Note: the PDK is modified. The flow below ran on IHP SG13G2 with a modified .lib file, in which the cells' delays, pin capacitances and power were randomly rescaled. The results are therefore not those of the original IHP SG13G2. The other PDK files (.lef, .gds, wire RC) are unchanged.

### config.mk
export PLATFORM = ihp-sg13g2
export DESIGN_NAME = ex_mem_skid
export DESIGN_NICKNAME = d
export VERILOG_FILES = /design/src/rtl/ex_mem_skid.sv
export SDC_FILE = /design/constraint.sdc
export NUM_CORES = 1
export LEC_CHECK = 0
export BUFFER_PORTS_ARGS = -buffer_cell sg13g2_buf_2
export CAP_MARGIN = 30
export CORE_ASPECT_RATIO = 1.2
export CORE_MARGIN = 22
export CORE_UTILIZATION = 54
export CTS_CLUSTER_SIZE = 5
export DETAILED_ROUTE_END_ITERATION = 12
export LIB_FILES = /design/modified/sg13g2_stdcell_typ_1p20V_25C.lib
export PLACE_DENSITY = 0.81
export SETUP_SLACK_MARGIN = 0.3
export SLEW_MARGIN = 20
export SYNTH_ARGS = -nofsm -noshare
export SYNTH_HDL_FRONTEND = slang
export SYNTH_SLANG_ARGS = --single-unit
### constraint.sdc
create_clock -name clk -period 4.21 [get_ports clk]
set_input_delay 0.842 -clock clk [delete_from_list [all_inputs] [get_ports clk]]
set_output_delay 0.842 -clock clk [all_outputs]
set_load 0.005 [all_outputs]
### src/rtl/ex_mem_skid.sv
// ex_mem_skid
//   Two-entry skid buffer between the ALU stage and the memory stage. It
//   captures the ALU result and the forwarded control of one instruction per
//   entry. The branch decision is resolved when the entry is accepted and is
//   stored with it. FIFO order is preserved. A memory-stage stall never
//   reaches back into the ALU combinationally.
//
// Ports
//   clk, reset        rising-edge clock, asynchronous active-high reset
//   flush             discard every entry on the next edge (beats push/pop)
//   in_valid/in_ready upstream handshake; in_ready = not full
//   sum, zout, nout   ALU result and flags
//   rd, regwrite, memread, memwrite, wdata, branch_op
//                     forwarded control for the instruction
//   out_valid/out_ready downstream handshake; out_valid = not empty
//   out_*             head entry fields, including the resolved out_taken
//   last_z, last_n    flags of the most recently accepted entry
//   count             occupancy 0..2
module ex_mem_skid #(
   parameter int DW = 32,
   parameter int RW = 5
) (
   input  logic          clk,
   input  logic          reset,
   input  logic          flush,
   input  logic          in_valid,
   output logic          in_ready,
   input  logic [DW-1:0] sum,
   input  logic          zout,
   input  logic          nout,
   input  logic [RW-1:0] rd,
   input  logic          regwrite,
   input  logic          memread,
   input  logic          memwrite,
   input  logic [DW-1:0] wdata,
   input  logic [1:0]    branch_op,
   output logic          out_valid,
   input  logic          out_ready,
   output logic [DW-1:0] out_sum,
   output logic [RW-1:0] out_rd,
   output logic          out_regwrite,
   output logic          out_memread,
   output logic          out_memwrite,
   output logic [DW-1:0] out_wdata,
   output logic          out_taken,
   output logic          last_z,
   output logic          last_n,
   output logic [1:0]    count
);

   // The encoding doubles as the occupancy count.
   typedef enum logic [1:0] {
      EMPTY = 2'd0,
      ONE   = 2'd1,
      FULL  = 2'd2
   } state_t;

   typedef struct packed {
      logic [DW-1:0] sum;
      logic [RW-1:0] rd;
      logic          regwrite;
      logic          memread;
      logic          memwrite;
      logic [DW-1:0] wdata;
      logic          taken;
   } entry_t;

   state_t state_q, state_d;
   entry_t head_q, head_d;
   entry_t tail_q, tail_d;
   entry_t new_entry;
   logic   last_z_q, last_z_d;
   logic   last_n_q, last_n_d;
   logic   taken;
   logic   push;
   logic   pop;

   // Branch resolution from the flags of the entry being accepted.
   always_comb begin
      taken = 1'b0;
      case (branch_op)
         2'b01:   taken = zout;   // beq
         2'b10:   taken = ~zout;  // bne
         2'b11:   taken = nout;   // bltz
         default: taken = 1'b0;
      endcase
   end

   always_comb begin
      new_entry          = '0;
      new_entry.sum      = sum;
      new_entry.rd       = rd;
      new_entry.regwrite = regwrite;
      new_entry.memread  = memread;
      new_entry.memwrite = memwrite;
      new_entry.wdata    = wdata;
      new_entry.taken    = taken;
   end

   always_comb begin
      state_d  = state_q;
      head_d   = head_q;
      tail_d   = tail_q;
      last_z_d = last_z_q;
      last_n_d = last_n_q;
      // Handshakes use only the state register, never each other's inputs.
      // flush suppresses both, so nothing is accepted or retired that cycle.
      push = in_valid && (state_q != FULL) && !flush;
      pop  = out_ready && (state_q != EMPTY) && !flush;

      if (flush) begin
         state_d = EMPTY;
      end else begin
         case (state_q)
            EMPTY: begin
               if (push) begin
                  head_d  = new_entry;
                  state_d = ONE;
               end
            end
            ONE: begin
               if (push && pop) begin
                  // Head retires on this edge, so the newcomer takes its place.
                  head_d = new_entry;
               end else if (push) begin
                  tail_d  = new_entry;
                  state_d = FULL;
               end else if (pop) begin
                  state_d = EMPTY;
               end
            end
            FULL: begin
               if (pop) begin
                  head_d  = tail_q;
                  state_d = ONE;
               end
            end
            default: state_d = EMPTY;
         endcase
      end

      if (push) begin
         last_z_d = zout;
         last_n_d = nout;
      end
   end

   always_ff @(posedge clk or posedge reset) begin
      if (reset) begin
         state_q  <= EMPTY;
         head_q   <= '0;
         tail_q   <= '0;
         last_z_q <= 1'b0;
         last_n_q <= 1'b0;
      end else begin
         state_q  <= state_d;
         head_q   <= head_d;
         tail_q   <= tail_d;
         last_z_q <= last_z_d;
         last_n_q <= last_n_d;
      end
   end

   assign in_ready     = (state_q != FULL);
   assign out_valid    = (state_q != EMPTY);
   assign count        = state_q;
   assign out_sum      = head_q.sum;
   assign out_rd       = head_q.rd;
   assign out_regwrite = head_q.regwrite;
   assign out_memread  = head_q.memread;
   assign out_memwrite = head_q.memwrite;
   assign out_wdata    = head_q.wdata;
   assign out_taken    = head_q.taken;
   assign last_z       = last_z_q;
   assign last_n       = last_n_q;

endmodule

### ihp-sg13g2_excerpts/config.mk
# From ihp-sg13g2/config.mk (excerpt)
# A value set with ?= is a default, which the design's own settings replace.
export DONT_USE_CELLS += \
sg13g2_lgcp_1 \
sg13g2_sighold \
sg13g2_slgcp_1 \
sg13g2_dfrbp_2
export IO_PLACER_V ?= Metal2
export IO_PLACER_H ?= Metal3
export CORE_MARGIN ?= 17.5
export PLACE_DENSITY ?= 0.65
export MIN_ROUTING_LAYER    ?= Metal2
export MAX_ROUTING_LAYER    ?= Metal5
### ihp-sg13g2_excerpts/tech.lef
# From ihp-sg13g2/lef/sg13g2_tech.lef (excerpt)
LAYER Metal2
  TYPE ROUTING ;
  DIRECTION VERTICAL ;
  PITCH 0.48 ;
  WIDTH 0.20 ;
END Metal2
LAYER Metal3
  TYPE ROUTING ;
  DIRECTION HORIZONTAL ;
  PITCH 0.42 ;
  WIDTH 0.20 ;
END Metal3
LAYER Metal4
  TYPE ROUTING ;
  DIRECTION VERTICAL ;
  PITCH 0.48 ;
  WIDTH 0.20 ;
END Metal4
LAYER Metal5
  TYPE ROUTING ;
  DIRECTION HORIZONTAL ;
  PITCH 0.42 ;
  WIDTH 0.20 ;
END Metal5
# From ihp-sg13g2/lef/sg13g2_stdcell.lef (excerpt)
SITE CoreSite
  CLASS CORE ;
  SIZE 0.48 BY 3.78 ;
END CoreSite
### ihp-sg13g2_excerpts/setRC.tcl
# From ihp-sg13g2/setRC.tcl (excerpt)
# kohm/um and pF/um, for estimates until the routed wires are extracted.
set_layer_rc -layer Metal2 -resistance 2.53519E-03 -capacitance 1.69121E-04
set_layer_rc -layer Metal3 -resistance 1.54329E-03 -capacitance 1.82832E-04
set_layer_rc -layer Metal4 -resistance 6.31424E-04 -capacitance 1.66454E-04
set_layer_rc -layer Metal5 -resistance 6.84051E-04 -capacitance 8.57431E-05
set_wire_rc -signal -resistance 2.07259E-03 -capacitance 1.73072E-04
set_wire_rc -clock -resistance 2.48603E-03 -capacitance 1.44812E-04
### ihp-sg13g2_excerpts/modified/cells.lib
/* modified .lib: these are not the original PDK's values */
/* An excerpt, not the whole library; the values are the modified ones that the flow read. It holds,
   for a selection of cell families, the type with the most instances after synthesis of run 1. Some
   cells of the worst setup path after synthesis of run 1 are included. Delay tables are given for
   some arcs of that path, cut to the rows and columns near its slews and loads. Of an arc's
   conditions, only those that set its delay on the path are kept. Further tables are examples, with
   their first few index points only. Everything else is left out. */
/* /design/modified/sg13g2_stdcell_typ_1p20V_25C.lib (modified) */
library (sg13g2_stdcell_typ_1p20V_25C) {
  delay_model : table_lookup;
  capacitive_load_unit (1,pf);
  leakage_power_unit : "1pW";
  time_unit : "1ns";
  voltage_unit : "1V";
  nom_voltage : 1.2;
  power_lut_template (POWER_7x7ds1) {
    variable_1 : input_transition_time;
    variable_2 : total_output_net_capacitance;
  }
  lu_table_template (TIMING_DELAY_7x7ds1) {
    variable_1 : input_net_transition;
    variable_2 : total_output_net_capacitance;
  }
  power_lut_template (passive_POWER_7x1ds1) {
    variable_1 : input_transition_time;
  }
  cell (sg13g2_a21oi_1) {
    area : 9.072;
    cell_leakage_power : 58.3833;
    pin (Y) {
      direction : "output";
      function : "!((A1*A2)+B1)";
      max_capacitance : 0.3;
      timing () {
        related_pin : "A1";
        timing_sense : negative_unate;
        timing_type : combinational;
        cell_rise (TIMING_DELAY_7x7ds1) {
          index_1 ("0.0186, 0.0966, 0.174");
          index_2 ("0.001, 0.0234, 0.039");
          values ( \
            "0.0281461, 0.107222, 0.161242", \
            "0.0435887, 0.126697, 0.180971", \
            "0.052042, 0.143071, 0.198036" \
          );
        }
      }
    }
    pin (A1) {
      direction : "input";
      capacitance : 0.00265225;
    }
    pin (A2) {
      direction : "input";
      capacitance : 0.00268355;
    }
    pin (B1) {
      direction : "input";
      capacitance : 0.0025329;
    }
  }
  cell (sg13g2_and2_1) {
    area : 9.072;
    cell_leakage_power : 56.4201;
    pin (X) {
      direction : "output";
      function : "(A*B)";
      max_capacitance : 0.3;
      timing () {
        related_pin : "A";
        timing_sense : positive_unate;
        timing_type : combinational;
        cell_rise (TIMING_DELAY_7x7ds1) {
          index_1 ("0.0186, 0.0966, 0.174");
          index_2 ("0.001, 0.0234, 0.039");
          values ( \
            "0.0483972, 0.0986099, 0.130513", \
            "0.0718957, 0.122819, 0.154667", \
            "0.087316, 0.138842, 0.170855" \
          );
        }
      }
    }
    pin (A) {
      direction : "input";
      capacitance : 0.00175437;
    }
    pin (B) {
      direction : "input";
      capacitance : 0.00174992;
    }
  }
  cell (sg13g2_buf_8) {
    area : 23.5872;
    cell_leakage_power : 512.591;
    pin (X) {
      direction : "output";
      function : "A";
      max_capacitance : 2.4;
      timing () {
        related_pin : "A";
        timing_sense : positive_unate;
        timing_type : combinational;
        cell_rise (TIMING_DELAY_7x7ds1) {
          index_1 ("0.0186, 0.0966");
          index_2 ("0.001, 0.1872");
          values ( \
            "0.0458137, 0.105543", \
            "0.0768164, 0.13751" \
          );
        }
      }
      internal_power () {
        related_pin : "A";
        rise_power (POWER_7x7ds1) {
          index_1 ("0.0186, 0.0966");
          index_2 ("0.001, 0.1872");
          values ( \
            "0.0642164, 0.0715608", \
            "0.0629515, 0.0680335" \
          );
        }
      }
    }
    pin (A) {
      direction : "input";
      capacitance : 0.00736657;
    }
  }
  cell (sg13g2_dfrbpq_1) {
    area : 48.9888;
    cell_leakage_power : 204.206;
    pin (Q) {
      direction : "output";
      function : "IQ";
      max_capacitance : 0.3;
      timing () {
        related_pin : "CLK";
        timing_sense : non_unate;
        timing_type : rising_edge;
        cell_rise (TIMING_DELAY_7x7ds1) {
          index_1 ("0.0186, 0.0966");
          index_2 ("0.001, 0.0234");
          values ( \
            "0.168817, 0.23928", \
            "0.209394, 0.280478" \
          );
        }
      }
    }
    pin (CLK) {
      direction : "input";
      capacitance : 0.00224344;
      internal_power () {
        rise_power (passive_POWER_7x1ds1) {
          index_1 ("0.0186, 0.0966, 0.174");
          values ( \
            "0.0210994, 0.0203616, 0.020412" \
          );
        }
      }
    }
    pin (D) {
      direction : "input";
      capacitance : 0.00114989;
    }
    pin (RESET_B) {
      direction : "input";
      capacitance : 0.00412019;
    }
    ff (IQ,IQN) {
      clear : "RESET_B'";
      clocked_on : "CLK";
      next_state : "D";
    }
  }
  cell (sg13g2_inv_4) {
    area : 10.8864;
    cell_leakage_power : 108.313;
    pin (Y) {
      direction : "output";
      function : "!(A)";
      max_capacitance : 1.2;
      timing () {
        related_pin : "A";
        timing_sense : negative_unate;
        timing_type : combinational;
        cell_rise (TIMING_DELAY_7x7ds1) {
          index_1 ("0.0186, 0.0966");
          index_2 ("0.001, 0.0936, 0.156");
          values ( \
            "0.0178797, 0.0903183, 0.136763", \
            "0.0332406, 0.135702, 0.183944" \
          );
        }
      }
    }
    pin (A) {
      direction : "input";
      capacitance : 0.0116699;
    }
  }
  cell (sg13g2_mux2_1) {
    area : 18.144;
    cell_leakage_power : 137.95;
    pin (X) {
      direction : "output";
      function : "(!S*A0)+(S*A1)";
      max_capacitance : 0.3;
      timing () {
        related_pin : "S";
        timing_sense : negative_unate;
        timing_type : combinational;
        when : "(A0 * !A1)";
        cell_fall (TIMING_DELAY_7x7ds1) {
          index_1 ("0.0186, 0.0966");
          index_2 ("0.001, 0.0234, 0.039");
          values ( \
            "0.124746, 0.184216, 0.21673", \
            "0.154793, 0.214197, 0.246821" \
          );
        }
      }
      internal_power () {
        related_pin : "S";
        rise_power (POWER_7x7ds1) {
          index_1 ("0.0186, 0.0966, 0.174");
          index_2 ("0.001, 0.0234");
          values ( \
            "0.0137967, 0.0143752", \
            "0.0136579, 0.014207", \
            "0.0136104, 0.014052" \
          );
        }
      }
    }
    pin (A0) {
      direction : "input";
      capacitance : 0.00280836;
    }
    pin (A1) {
      direction : "input";
      capacitance : 0.00291346;
    }
    pin (S) {
      direction : "input";
      capacitance : 0.00510081;
    }
  }
  cell (sg13g2_nand2_1) {
    area : 7.2576;
    pin (Y) {
      direction : "output";
      function : "!(A*B)";
      max_capacitance : 0.3;
      timing () {
        related_pin : "B";
        timing_sense : negative_unate;
        timing_type : combinational;
        cell_fall (TIMING_DELAY_7x7ds1) {
          index_1 ("0.0186, 0.0966");
          index_2 ("0.001, 0.0234");
          values ( \
            "0.0315548, 0.115358", \
            "0.053725, 0.148554" \
          );
        }
      }
    }
    pin (A) {
      direction : "input";
      capacitance : 0.00277049;
    }
    pin (B) {
      direction : "input";
      capacitance : 0.002859;
    }
  }
  cell (sg13g2_nand3b_1) {
    area : 12.7008;
    cell_leakage_power : 67.262;
    pin (Y) {
      direction : "output";
      function : "!(!A_N*B*C)";
      max_capacitance : 0.3;
    }
    pin (A_N) {
      direction : "input";
      capacitance : 0.00213366;
    }
    pin (B) {
      direction : "input";
      capacitance : 0.00285417;
    }
    pin (C) {
      direction : "input";
      capacitance : 0.00287025;
    }
  }
  cell (sg13g2_nor2_2) {
    area : 10.8864;
    pin (Y) {
      direction : "output";
      function : "!(A+B)";
      max_capacitance : 0.3;
      timing () {
        related_pin : "B";
        timing_sense : negative_unate;
        timing_type : combinational;
        cell_rise (TIMING_DELAY_7x7ds1) {
          index_1 ("0.0186, 0.0966");
          index_2 ("0.001, 0.0234, 0.039");
          values ( \
            "0.0248487, 0.0794538, 0.11598", \
            "0.0412679, 0.106594, 0.14394" \
          );
        }
      }
    }
    pin (A) {
      direction : "input";
      capacitance : 0.00423642;
    }
    pin (B) {
      direction : "input";
      capacitance : 0.00409115;
    }
  }
  cell (sg13g2_nor2b_2) {
    area : 12.7008;
    cell_leakage_power : 175.225;
    pin (Y) {
      direction : "output";
      function : "!(A+!B_N)";
      max_capacitance : 0.6;
      timing () {
        related_pin : "B_N";
        timing_sense : positive_unate;
        timing_type : combinational;
        cell_rise (TIMING_DELAY_7x7ds1) {
          index_1 ("0.0186, 0.0966");
          index_2 ("0.001, 0.0468");
          values ( \
            "0.0628458, 0.171186", \
            "0.0932672, 0.201702" \
          );
        }
      }
    }
    pin (A) {
      direction : "input";
      capacitance : 0.0041403;
    }
    pin (B_N) {
      direction : "input";
      capacitance : 0.00195674;
    }
  }
  cell (sg13g2_o21ai_1) {
    area : 9.072;
    cell_leakage_power : 74.7176;
    pin (Y) {
      direction : "output";
      function : "!((A1+A2)*B1)";
      max_capacitance : 0.3;
      timing () {
        related_pin : "A1";
        timing_sense : negative_unate;
        timing_type : combinational;
        cell_rise (TIMING_DELAY_7x7ds1) {
          index_1 ("0.0186, 0.0966, 0.174");
          index_2 ("0.001, 0.0234, 0.039");
          values ( \
            "0.0427786, 0.143121, 0.21183", \
            "0.0610229, 0.16386, 0.23275", \
            "0.0728858, 0.18161, 0.250751" \
          );
        }
      }
    }
    pin (A1) {
      direction : "input";
      capacitance : 0.0028321;
    }
    pin (A2) {
      direction : "input";
      capacitance : 0.0028061;
    }
    pin (B1) {
      direction : "input";
      capacitance : 0.00269609;
    }
  }
  cell (sg13g2_or2_1) {
    area : 9.072;
    cell_leakage_power : 80.4265;
    pin (X) {
      direction : "output";
      function : "(A+B)";
      max_capacitance : 0.3;
      timing () {
        related_pin : "A";
        timing_sense : positive_unate;
        timing_type : combinational;
        cell_rise (TIMING_DELAY_7x7ds1) {
          index_1 ("0.0186, 0.0966, 0.174");
          index_2 ("0.001, 0.0234");
          values ( \
            "0.047348, 0.102766", \
            "0.0785655, 0.134424", \
            "0.0986975, 0.155286" \
          );
        }
      }
    }
    pin (A) {
      direction : "input";
      capacitance : 0.00222187;
    }
    pin (B) {
      direction : "input";
      capacitance : 0.00206741;
    }
  }
}
The following results are with the modified .lib, not the original.
---- Cells and area after synthesis of run 1, for the excerpt's cell types ----
cells by type
  cell                          count  total area (um^2)
  mux2_1                        222    4,028.0
  dfrbpq_1                      150    7,348.3
  buf_8                         20     471.7
  a21oi_1                       3      27.2
  and2_1                        3      27.2
  nand3b_1                      2      25.4
  o21ai_1                       2      18.1
  or2_1                         2      18.1
  nand2_1                       2      14.5
  nor2b_2                       1      12.7
  inv_4                         1      10.9
  nor2_2                        1      10.9
  types not in the excerpt (6)  9      150.6
  all cells                     418    12,163.7

---- Worst setup path after synthesis of run 1, arc by arc ----
OpenSTA, ideal clock, no wires.
launch
  kind .................................... in2reg
  input arrival ........................... 0.8420 ns
arcs
  cell     pins      transitions   input transition (ns)  output load (pF)  arc delay (ns)  output arrival (ns)
  nor2b_2  B_N to Y  rise to rise  0.0000                 0.0088            0.0742          0.9162
  nand2_1  B to Y    rise to fall  0.0514                 0.0067            0.0632          0.9794
  nor2_2   B to Y    fall to rise  0.0595                 0.0075            0.0509          1.0303
  buf_8    A to X    rise to rise  0.0446                 0.0679            0.0777          1.1080
  buf_8    A to X    rise to rise  0.0390                 0.0515            0.0702          1.1782
  mux2_1   S to X    rise to fall  0.0324                 0.0012            0.1305          1.3087
end of the path
  arrival ................................. 1.3087 ns
  data required time ...................... 4.0801 ns
  setup slack ............................. 2.7714 ns

The following results are with the modified .lib, not the original.
==> metrics.md, run 1 <==
| Metric | Value |
|---|---|
| Total number of vias | 4039 |
| Postcts setup bufs | 0 |
| Post-synth cell types | 18 |
| Flops & latches, synth | 150 |
| Final setup viols | 0 |
| DP HPWL | 17500 µm |
| Syn avg cell area | 29.1 µm² |
| 1st-iter DRT viols | 147 |
| Post-CTS Hold Fix Bufs | 0 |
| Failing checks | fanout limit |
| Core area | 0.0222 mm² |
| WP data required | 4.35 ns |
| CP Class | input port to register |
| # nets final | 743 |
| Rel. slew slack | 0.920 |
| Well Taps | 0 |
| Most area-hungry cell type in the Yosys netlist | dfrbpq_1 |
| Worst r2r src | count[1]$_DFFE_PP0P_ |
| Worst VDD drop | 3490 µV |
| Synth warn | 1 |
| Hold Crit Start | out_wdata[13]$_DFFE_PP0P_ |
| Reg-to-Reg End | out_wdata[9]$_DFFE_PP0P_ |
| Num CTS Buffers | 49 |
| Period minus WS final | 1.94 ns |
| WP data arrival | 2.09 ns |
| Total grt overflow | 0 |
| Worst r2r path cells | 8 |
| Setup Skew | 0.00700 ns |
| Total wire length | 22400 µm |
| Fin crit share | 0.461 |
| Yosys top cell area share | 0.604 |
| Measured slew at the worst slew-check pin | 0.200 ns |
| Setup TNS | 0 ns |
| Clk sinks | 150 |
| Placed Area | 0.0134 mm² |
| Initial antenna violation count | 0 |
| H-tree levels | 5 |
| Simple-gate share of the synthesized area | 0.0112 |
| Die Height | 208 µm |
| Clock Pin Slew Worst Setup and Hold Paths | 0.02 ns |
| CTS tree | done |
| Pwr Density | 513 mW/mm² |
| Max Clock Freq | 515 MHz |
| Synth Cell Area | 0.0122 mm² |
| Max-fanout violation count | 1 |
| Clock root cell | buf_8 |
| GRT Total Usage | 0.0818 |
| Setup crit end kind | register |
| Drc violations | 0 |
| Final slew viol count | 0 |
| GPL Wtd Cong | 0.571 |
| Area contributors post-synth | dfrbpq_1 (60%), mux2_1 (33%), buf_8 (3.9%), buf_16 (0.75%), a21oi_1 (0.22%) |
| Largest family of logic cells by synthesized area | multiplexers |
| Global-route wire length before repair | 34600 µm |
| Hold depth | 1 |
| Detail Route Antenna Nets | 0 |
| Seq/Total Area, Yosys | 0.604 |
| Post-synthesis mux area share | 0.331 |
| Layout area overhead | 23.6% |
| Largest net degree at the start of global routing | 17 |
| Post-Syn Instances | 418 |
| CP startpoint | in_valid |
| Worst min-delay path category | register to register |
| Design area | 0.0150 mm² |
| Primary FF master, synth | dfrbpq_1 |
| RSZ-0062 raised after global routing | false |
| Compound-Gate Fraction of Synth Area | 0.00373 |
| Die width | 181 µm |
| Worst setup SP type | input port |
| DRT Pass-1 Iters | 4 |
| Static leakage | 0.395 µW |
| DR vias/cell | 6.03 |
| Final hold vios | 0 |
| Synth top cells by count | mux2_1 (222), dfrbpq_1 (150), buf_8 (20) |
| PostCTS Resize Cnt | 0 |
| Post-Syn Nets | 499 |
| Die ar. | 0.0377 mm² |
| MaxCap Viol Count | 0 |
| Fillcell total | 954 |
| Clock network latency to the later pin of the worst-skew pair | 0.27 ns |
| Clk buf depth | 3 |
| Flop2flop setup slack | 2.67 ns |
| Site Rows | 43 |
| Top-count cell post-synth | mux2_1 |
| Wire per inst | 33.4 µm |
| CP Max Fanout | 8 |
| Worst hold margin | 0.315 ns |
| Share of cells above drive strength 1 | 0.331 |
| XOR/XNOR share of the synthesized area | 0 |
| Initial Util | 0.547 |
| Min-Delay Endpoint | out_wdata[13]$_DFFE_PP0P_ |
| IO Count | 160 |
| Vias in the first global route | 4702 |
| Status | complete, but fails checks |
| N_diodes | 0 |
| Buffers on Ports | 159 |
-- placed cells by master, fill, tap and decap left out, types with 3 or more instances in the layout --
| cell type | n |
|---|---|
| buf_8 | 33 |
| buf_2 | 169 |
| buf_1 | 59 |
| and2_1 | 3 |
| a21oi_1 | 3 |
| mux2_1 | 222 |
| dfrbpq_1 | 150 |
| buf_16 | 16 |
-- per-stage QoR --
stage	total power, µW	util	cells	worst slack [ns]
2_1_floorplan	5040	-	418	0.890
5_1_grt	7880	0.676	670	2.20
3_3_place_gp	5270	0.605	611	2.04
6_report	7720	0.676	670	2.27
3_5_place_dp	5290	0.605	611	1.98
4_1_cts	7750	0.676	670	2.26
-- routing by layer --
metal,global-route usage,vias up,wire [µm]
Metal3,0.119,20,9100
Metal5,0,-,0
Metal4,0,0,91
Metal1,-,2126,-
Metal2,0.223,1893,13200
-- worst max-delay path, cell delays in order --
cell and delay, ns:
buf_2 0.06, nor2b_2 0.09, o21ai_1 0.06, a21oi_1 0.05, buf_1 0.18, buf_1 0.20
buf_1 0.20, buf_1 0.22, mux2_1 0.19
-- cells by family (layout without fill, tap and decap cells) --
| kind of cell | after synthesis | in the layout |
|---|---|---|
| buffers and inverters | 27 | 279 |
| AOI/OAI and AO/OA | 5 | 5 |
| muxes | 222 | 222 |
| DFF | 150 | 150 |
| and+or+nand+nor | 14 | 14 |
-- flip-flops by register name, indices dropped and copies added (netlist names), 2 cells and up --
register,count
count,2
out_rd,5
out_sum,32
out_wdata,32
tail_q,73
-- report_power, final --
group	total, µW	internal, µW	switching [µW]
sequential	4640	4520	120
combinational	625	472	154
clock	2450	2030	421
total	7720	7020	695
-- how the worst max path moves through the flow --
stage,to,depth (start not counted)
floorplan,count[0]$_DFFE_PP0P_,1
global route,out_sum[3]$_DFFE_PP0P_,9
CTS,out_wdata[9]$_DFFE_PP0P_,9
global placement,out_sum[2]$_DFFE_PP0P_,9
detailed placement,out_wdata[9]$_DFFE_PP0P_,9
finish,out_wdata[9]$_DFFE_PP0P_,9
-- area by class of cell --
| type | instances | area, µm² | area share |
|---|---|---|---|
| flip-flops and latches | 150 | 7350 | 0.489 |
| multi-input cells | 241 | 4210 | 0.280 |
| repair buffers | 218 | 1870 | 0.124 |
| clock buffers | 59 | 1590 | 0.106 |
| inverters | 2 | 16.3 | 0.00109 |
Power figures use the tool's default switching activity.
==> inputs of run 2 (changes only) <==
- CORE_UTILIZATION: 54 -> 49
- PLACE_DENSITY: 0.81 -> 0.78
- clock period: 4.21 -> 1.7 ns (I/O delays scaled with it)
The following results are with the modified .lib, not the original.
==> metrics.md, run 2 (synthesized netlist as in run 1, its figures left out) <==
| Metric | Value |
|---|---|
| Rel. slew slack | 0.918 (was 0.920) |
| Fin crit share | 0.726 |
| CP Max Fanout | 7 (was 8) |
| Metal3 Wirelength | 9400 µm (was 9100 µm) |
| Max-fanout violation count | 1 (unchanged) |
| Postcts setup bufs | 0 (unchanged) |
| 1st-iter DRT viols | 156 (was 147) |
| Final hold vios | 0 (unchanged) |
| Initial Util | 0.498 (was 0.547) |
| Vias in the first global route | 4798 (was 4702) |
| GRT Total Usage | 0.0751 (was 0.0818) |
| Final setup viols | 0 (unchanged) |
| H-tree levels | 5 (unchanged) |
| Final slew viol count | 0 (unchanged) |
| Clock root cell | buf_8 (unchanged) |
| Worst VDD drop | 6400 µV (was 3490 µV) |
| MaxCap Viol Count | 0 (unchanged) |
| Pwr Density | 1260 mW/mm² (was 513 mW/mm²) |
| Die width | 188 µm (was 181 µm) |
| Status | complete, but fails checks (unchanged) |
| CTS tree | done (unchanged) |
| Site Rows | 45 (was 43) |
| Largest net degree at the start of global routing | 17 (unchanged) |
| Setup crit end kind | primary output (was register) |
| Clk sinks | 150 (unchanged) |
| Layout area overhead | 24.6% (was 23.6%) |
| DR vias/cell | 6.00 (was 6.03) |
| Total wire length | 22800 µm (was 22400 µm) |
| Die ar. | 0.0407 mm² (was 0.0377 mm²) |
| GPL Wtd Cong | 0.567 (was 0.571) |
| Initial antenna violation count | 0 (unchanged) |
| Setup Skew | 0.00534 ns (was 0.00700 ns) |
| Worst setup SP type | register (was input port) |
| Max Clock Freq | 811 MHz |
| Detail Route Antenna Nets | 0 (unchanged) |
| Die Height | 217 µm (was 208 µm) |
| RSZ-0062 raised after global routing | false (unchanged) |
| Clock network latency to the later pin of the worst-skew pair | 0.27 ns (about the same) |
| WL Metal4 | 97 µm (was 91 µm) |
| Final Core Density | 0.621 (was 0.676) |
| WP data required | 1.36 ns (was 4.35 ns) |
| Total grt overflow | 0 (unchanged) |
| DP HPWL | 17900 µm (was 17500 µm) |
| Clk buf depth | 3 (unchanged) |
| Largest register FFs | 73 (unchanged) |
| Period minus WS final | 1.23 ns |
| Setup TNS | 0 ns (unchanged) |
| Worst hold margin | 0.187 ns (was 0.315 ns) |
| Well Taps | 0 (unchanged) |
| Largest register by flop count | tail_q (unchanged) |
| DRT Pass-1 Iters | 4 (unchanged) |
| Metal2 Routed Length | 13300 µm (was 13200 µm) |
| Core area | 0.0244 mm² (was 0.0222 mm²) |
| PostCTS Resize Cnt | 0 (unchanged) |
| Global-route wire length before repair | 35200 µm (was 34600 µm) |
| Failing checks | fanout limit (unchanged) |
| Measured slew at the worst slew-check pin | 0.206 ns (was 0.200 ns) |
| Share of cells above drive strength 1 | 0.336 (was 0.331) |
| Num CTS Buffers | 49 (unchanged) |
| Buffers on Ports | 159 (unchanged) |
| N_diodes | 0 (unchanged) |
| Wire per inst | 33.3 µm (was 33.4 µm) |
| Drc violations | 0 (unchanged) |
| Most common cell after layout, fill and taps aside | mux2_1 (unchanged) |
| Worst min-delay path category | input port to register (was register to register) |
| Most frequent cells in the layout | mux2_1 (222), buf_2 (176), dfrbpq_1 (150) (was mux2_1 (222), buf_2 (169), dfrbpq_1 (150)) |
| Post-CTS Hold Fix Bufs | 0 (unchanged) |
| Clock Pin Slew Worst Setup and Hold Paths | 0.02 ns (about the same) |
| Static leakage | 0.486 µW (was 0.395 µW) |
| CP Class | register to primary output (was input port to register) |
| Total number of vias | 4107 (was 4039) |
| WP data arrival | 0.89 ns (was 2.09 ns) |
| IO Count | 160 (unchanged) |
| # nets final | 757 (was 743) |
run 2: cell count changes in the layout (fill, tap and decap cells not counted):
cell	previous run	this run
buf_1	59	66
buf_2	169	176
inv_1	1	0
inv_4	1	2
run 2: worst paths after layout:
path	start	end	slack (ns)	depth (start not counted)
max	count[1]$_DFFE_PP0P_	in_ready	0.47	3
min	flush	count[0]$_DFFE_PP0P_	0.19	2
max reg2reg	count[0]$_DFFE_PP0P_	out_wdata[4]$_DFFE_PP0P_	0.47	7
min reg2reg	out_sum[7]$_DFFE_PP0P_	out_sum[7]$_DFFE_PP0P_	0.32	1
max in group asynchronous	reset	out_sum[13]$_DFFE_PP0P_	0.91	5
min in group asynchronous	reset	tail_q[44]$_DFFE_PP0P_	0.41	3
run 2: metal layers:
metal,part of all wire,up-vias,GRT usage
Metal1,-,2156,-
Metal2,0.58,1924,0.199
Metal3,0.41,25,0.112
Metal4,0.0043,2,0
Metal5,0.00018,-,0
run 2: layout make-up:
class	count	area, µm²
sequential	150	7350
clock buffer	59	1590
inverter	2	21.8
fill	1137	9250
timing repair buffer	232	1980
multi-input combinational	241	4210
run 2: through the flow:
step | setup WS, ns | area [µm²] | power [µW] | cells
after global placement | 0.380 | 13600 | 13100 | 625
after CTS | 0.445 | 15200 | 19200 | 684
after detailed placement | 0.318 | 13600 | 13100 | 625
after floorplan | 0.562 | 12200 | 12400 | 418
final | 0.466 | 15200 | 19100 | 684
after global routing | 0.386 | 15200 | 19500 | 684
run 2: power breakdown:
group          switching [µW]  internal, µW  total [µW]
sequential                286         11200       11500
combinational             381          1180        1560
clock                    1050          5020        6070
run 2: critical path, cell delays in order (launching register included):
cell and delay (ns):
dfrbpq_1 0.26, nand2_2 0.12, buf_1 0.15, buf_2 0.09
==> inputs of run 3 (changes only) <==
- clock period: 1.7 -> 1.1 ns (I/O delays scaled with it)
The following results are with the modified .lib, not the original.
==> metrics.md, run 3 (synthesized netlist as in run 1, its figures left out) <==
| Metric | Value |
|---|---|
| CP Class | register to register (was register to primary output) |
| Die width | 188 µm (unchanged) |
| Fin crit share | 0.941 |
| Initial Util | 0.498 (unchanged) |
| Slowest CP cell | dfrbpq_2 (was dfrbpq_1) |
| WP data arrival | 1.18 ns (was 0.89 ns) |
| DR vias/cell | 5.81 (was 6.00) |
| Num CTS Buffers | 49 (unchanged) |
| Period minus WS final | 1.03 ns |
| Setup TNS | 0 ns (unchanged) |
| Total wire length | 26500 µm (was 22800 µm) |
| Final hold vios | 0 (unchanged) |
| Most frequent cells in the layout | mux2_1 (222), buf_2 (187), dfrbpq_1 (117) (was mux2_1 (222), buf_2 (176), dfrbpq_1 (150)) |
| Max-fanout violation count | 1 (unchanged) |
| Site Rows | 45 (unchanged) |
| Core area | 0.0244 mm² (unchanged) |
| Drc violations | 0 (unchanged) |
| Global-route wire length before repair | 38500 µm (was 35200 µm) |
| Measured slew at the worst slew-check pin | 0.181 ns (was 0.206 ns) |
| Share of cells above drive strength 1 | 0.457 (was 0.336) |
| Wire per inst | 34.2 µm (was 33.3 µm) |
| Setup crit end kind | register (was primary output) |
| Max Clock Freq | 966 MHz |
| H-tree levels | 5 (unchanged) |
| Clk buf depth | 3 (unchanged) |
| Critical-path cell list | buf_2 > nand2_2 > buf_1 > buf_1 > buf_2 > buf_2 > buf_1 > buf_1 > buf_2 > buf_2 > buf_2 > a21oi_2 (was nand2_2 > buf_1 > buf_2) |
| Clk sinks | 150 (unchanged) |
| Largest net degree at the start of global routing | 17 (unchanged) |
| Vias in the first global route | 4965 (was 4798) |
| Largest register FFs | 73 (unchanged) |
| Layout area overhead | 48.4% (was 24.6%) |
| Detail Route Antenna Nets | 0 (unchanged) |
| Clock Pin Slew Worst Setup and Hold Paths | 0.02 ns (about the same) |
| Worst setup SP type | register (unchanged) |
| Initial antenna violation count | 0 (unchanged) |
| Worst min-delay path category | input port to register (unchanged) |
| Largest register by flop count | tail_q (unchanged) |
| Total grt overflow | 0 (unchanged) |
| Die ar. | 0.0407 mm² (unchanged) |
| N_diodes | 0 (unchanged) |
| Most frequent CP cell | buf_2 |
| DRT Pass-1 Iters | 4 (unchanged) |
| # nets final | 848 (was 757) |
| Well Taps | 0 (unchanged) |
| MaxCap Viol Count | 0 (unchanged) |
| Non-Filler Instances | 775 (was 684) |
| CTS tree | done (unchanged) |
| DP HPWL | 17800 µm (was 17900 µm) |
| Clock root cell | buf_8 (unchanged) |
| Worst VDD drop | 13600 µV (was 6400 µV) |
| Cell Count Post-Placement | 639 (was 625) |
| WP buf/inv | 10 (was 2) |
| RSZ-0062 raised after global routing | true (was false) |
| Setup Skew | 0.0190 ns (was 0.00534 ns) |
| Final slew viol count | 0 (unchanged) |
| 1st-iter DRT viols | 196 (was 156) |
| Most common cell after layout, fill and taps aside | mux2_1 (unchanged) |
| Total number of vias | 4505 (was 4107) |
| Clock network latency to the later pin of the worst-skew pair | 0.28 ns (was 0.27 ns) |
| Die Height | 217 µm (unchanged) |
| CP delay by family, top | buffers and inverters (was flip-flops) |
| WP data required | 1.25 ns (was 1.36 ns) |
| Buffers on Ports | 159 (unchanged) |
| IO Count | 160 (unchanged) |
| Slowest stage delay, CP | 0.22 ns (was 0.26 ns) |
| Failing checks | fanout limit (unchanged) |
| GRT Total Usage | 0.0838 (was 0.0751) |
| Pwr Density | 1690 mW/mm² (was 1260 mW/mm²) |
| Rel. slew slack | 0.928 (was 0.918) |
| CP Max Fanout | 3 (was 7) |
| GPL Wtd Cong | 0.558 (was 0.567) |
| Final setup viols | 0 (unchanged) |
| Static leakage | 0.422 µW (was 0.486 µW) |
| Status | complete, but fails checks (unchanged) |
-- run 3: cell count changes in the layout (fill, tap and decap cells not counted), moves of 2 or more --
cell,delta
buf_16,+41
buf_8,+34
dfrbpq_1,-33
dfrbpq_2,+33
buf_2,+11
buf_1,+4
a21oi_1,-2
a21oi_2,+2
nand2_1,-2
nand2_2,+2
-- run 3: per-stage QoR --
step | hold slack [ns] | util | total power (µW) | setup slack (ns) | cell area [µm²]
floorplan | 0.271 | - | 19200 | 0.279 | 12300
global placement | 0.312 | 0.562 | 20200 | 0.0656 | 13700
detailed placement | 0.312 | 0.562 | 20300 | 0.0289 | 13700
CTS | 0.0556 | 0.707 | 30100 | 0.154 | 17300
global route | 0.0712 | 0.739 | 31100 | 0.0327 | 18000
finish | 0.0874 | 0.739 | 30500 | 0.0650 | 18000
-- run 3: where the power goes --
part | total, µW | internal (µW) | switching [µW]
logic | 3150 | 2430 | 723
registers | 17900 | 17400 | 456
clock network | 9480 | 7770 | 1710
-- run 3: per-layer routing --
| metal | wire length (µm) | track usage |
|---|---|---|
| Metal5 | 0 | 0 |
| Metal4 | 425 | 0.00163 |
| Metal3 | 11200 | 0.128 |
| Metal2 | 14900 | 0.216 |
-- run 3: final cells by class --
class	instances	area (µm²)
clock buffers	59	1590
inverters	2	29.0
fillers	887	6360
repair buffers	323	4790
flip-flops and latches	150	7410
multi-input cells	241	4230
-- run 3: repair_timing --
item / in CTS / in global routing
pin swaps: 3 / 3
gates resized for setup: 168 / 74
hold buffers: 0 / 0
setup buffers: 39 / 38
endpoints found under the setup margin: 154 / 197
-- run 3: final timing paths --
path,end,slack (ns),cells past startpoint,from
min reg2reg,out_taken$_DFFE_PP0P_,0.32,1,out_taken$_DFFE_PP0P_
max in group asynchronous,tail_q[52]$_DFFE_PP0P_,0.53,4,reset
min in group asynchronous,tail_q[1]$_DFFE_PP0P_,0.17,2,reset
min,count[0]$_DFFE_PP0P_,0.09,2,flush
max reg2reg,count[1]$_DFFE_PP0P_,0.07,12,count[0]$_DFFE_PP0P_
max,count[1]$_DFFE_PP0P_,0.07,12,count[0]$_DFFE_PP0P_
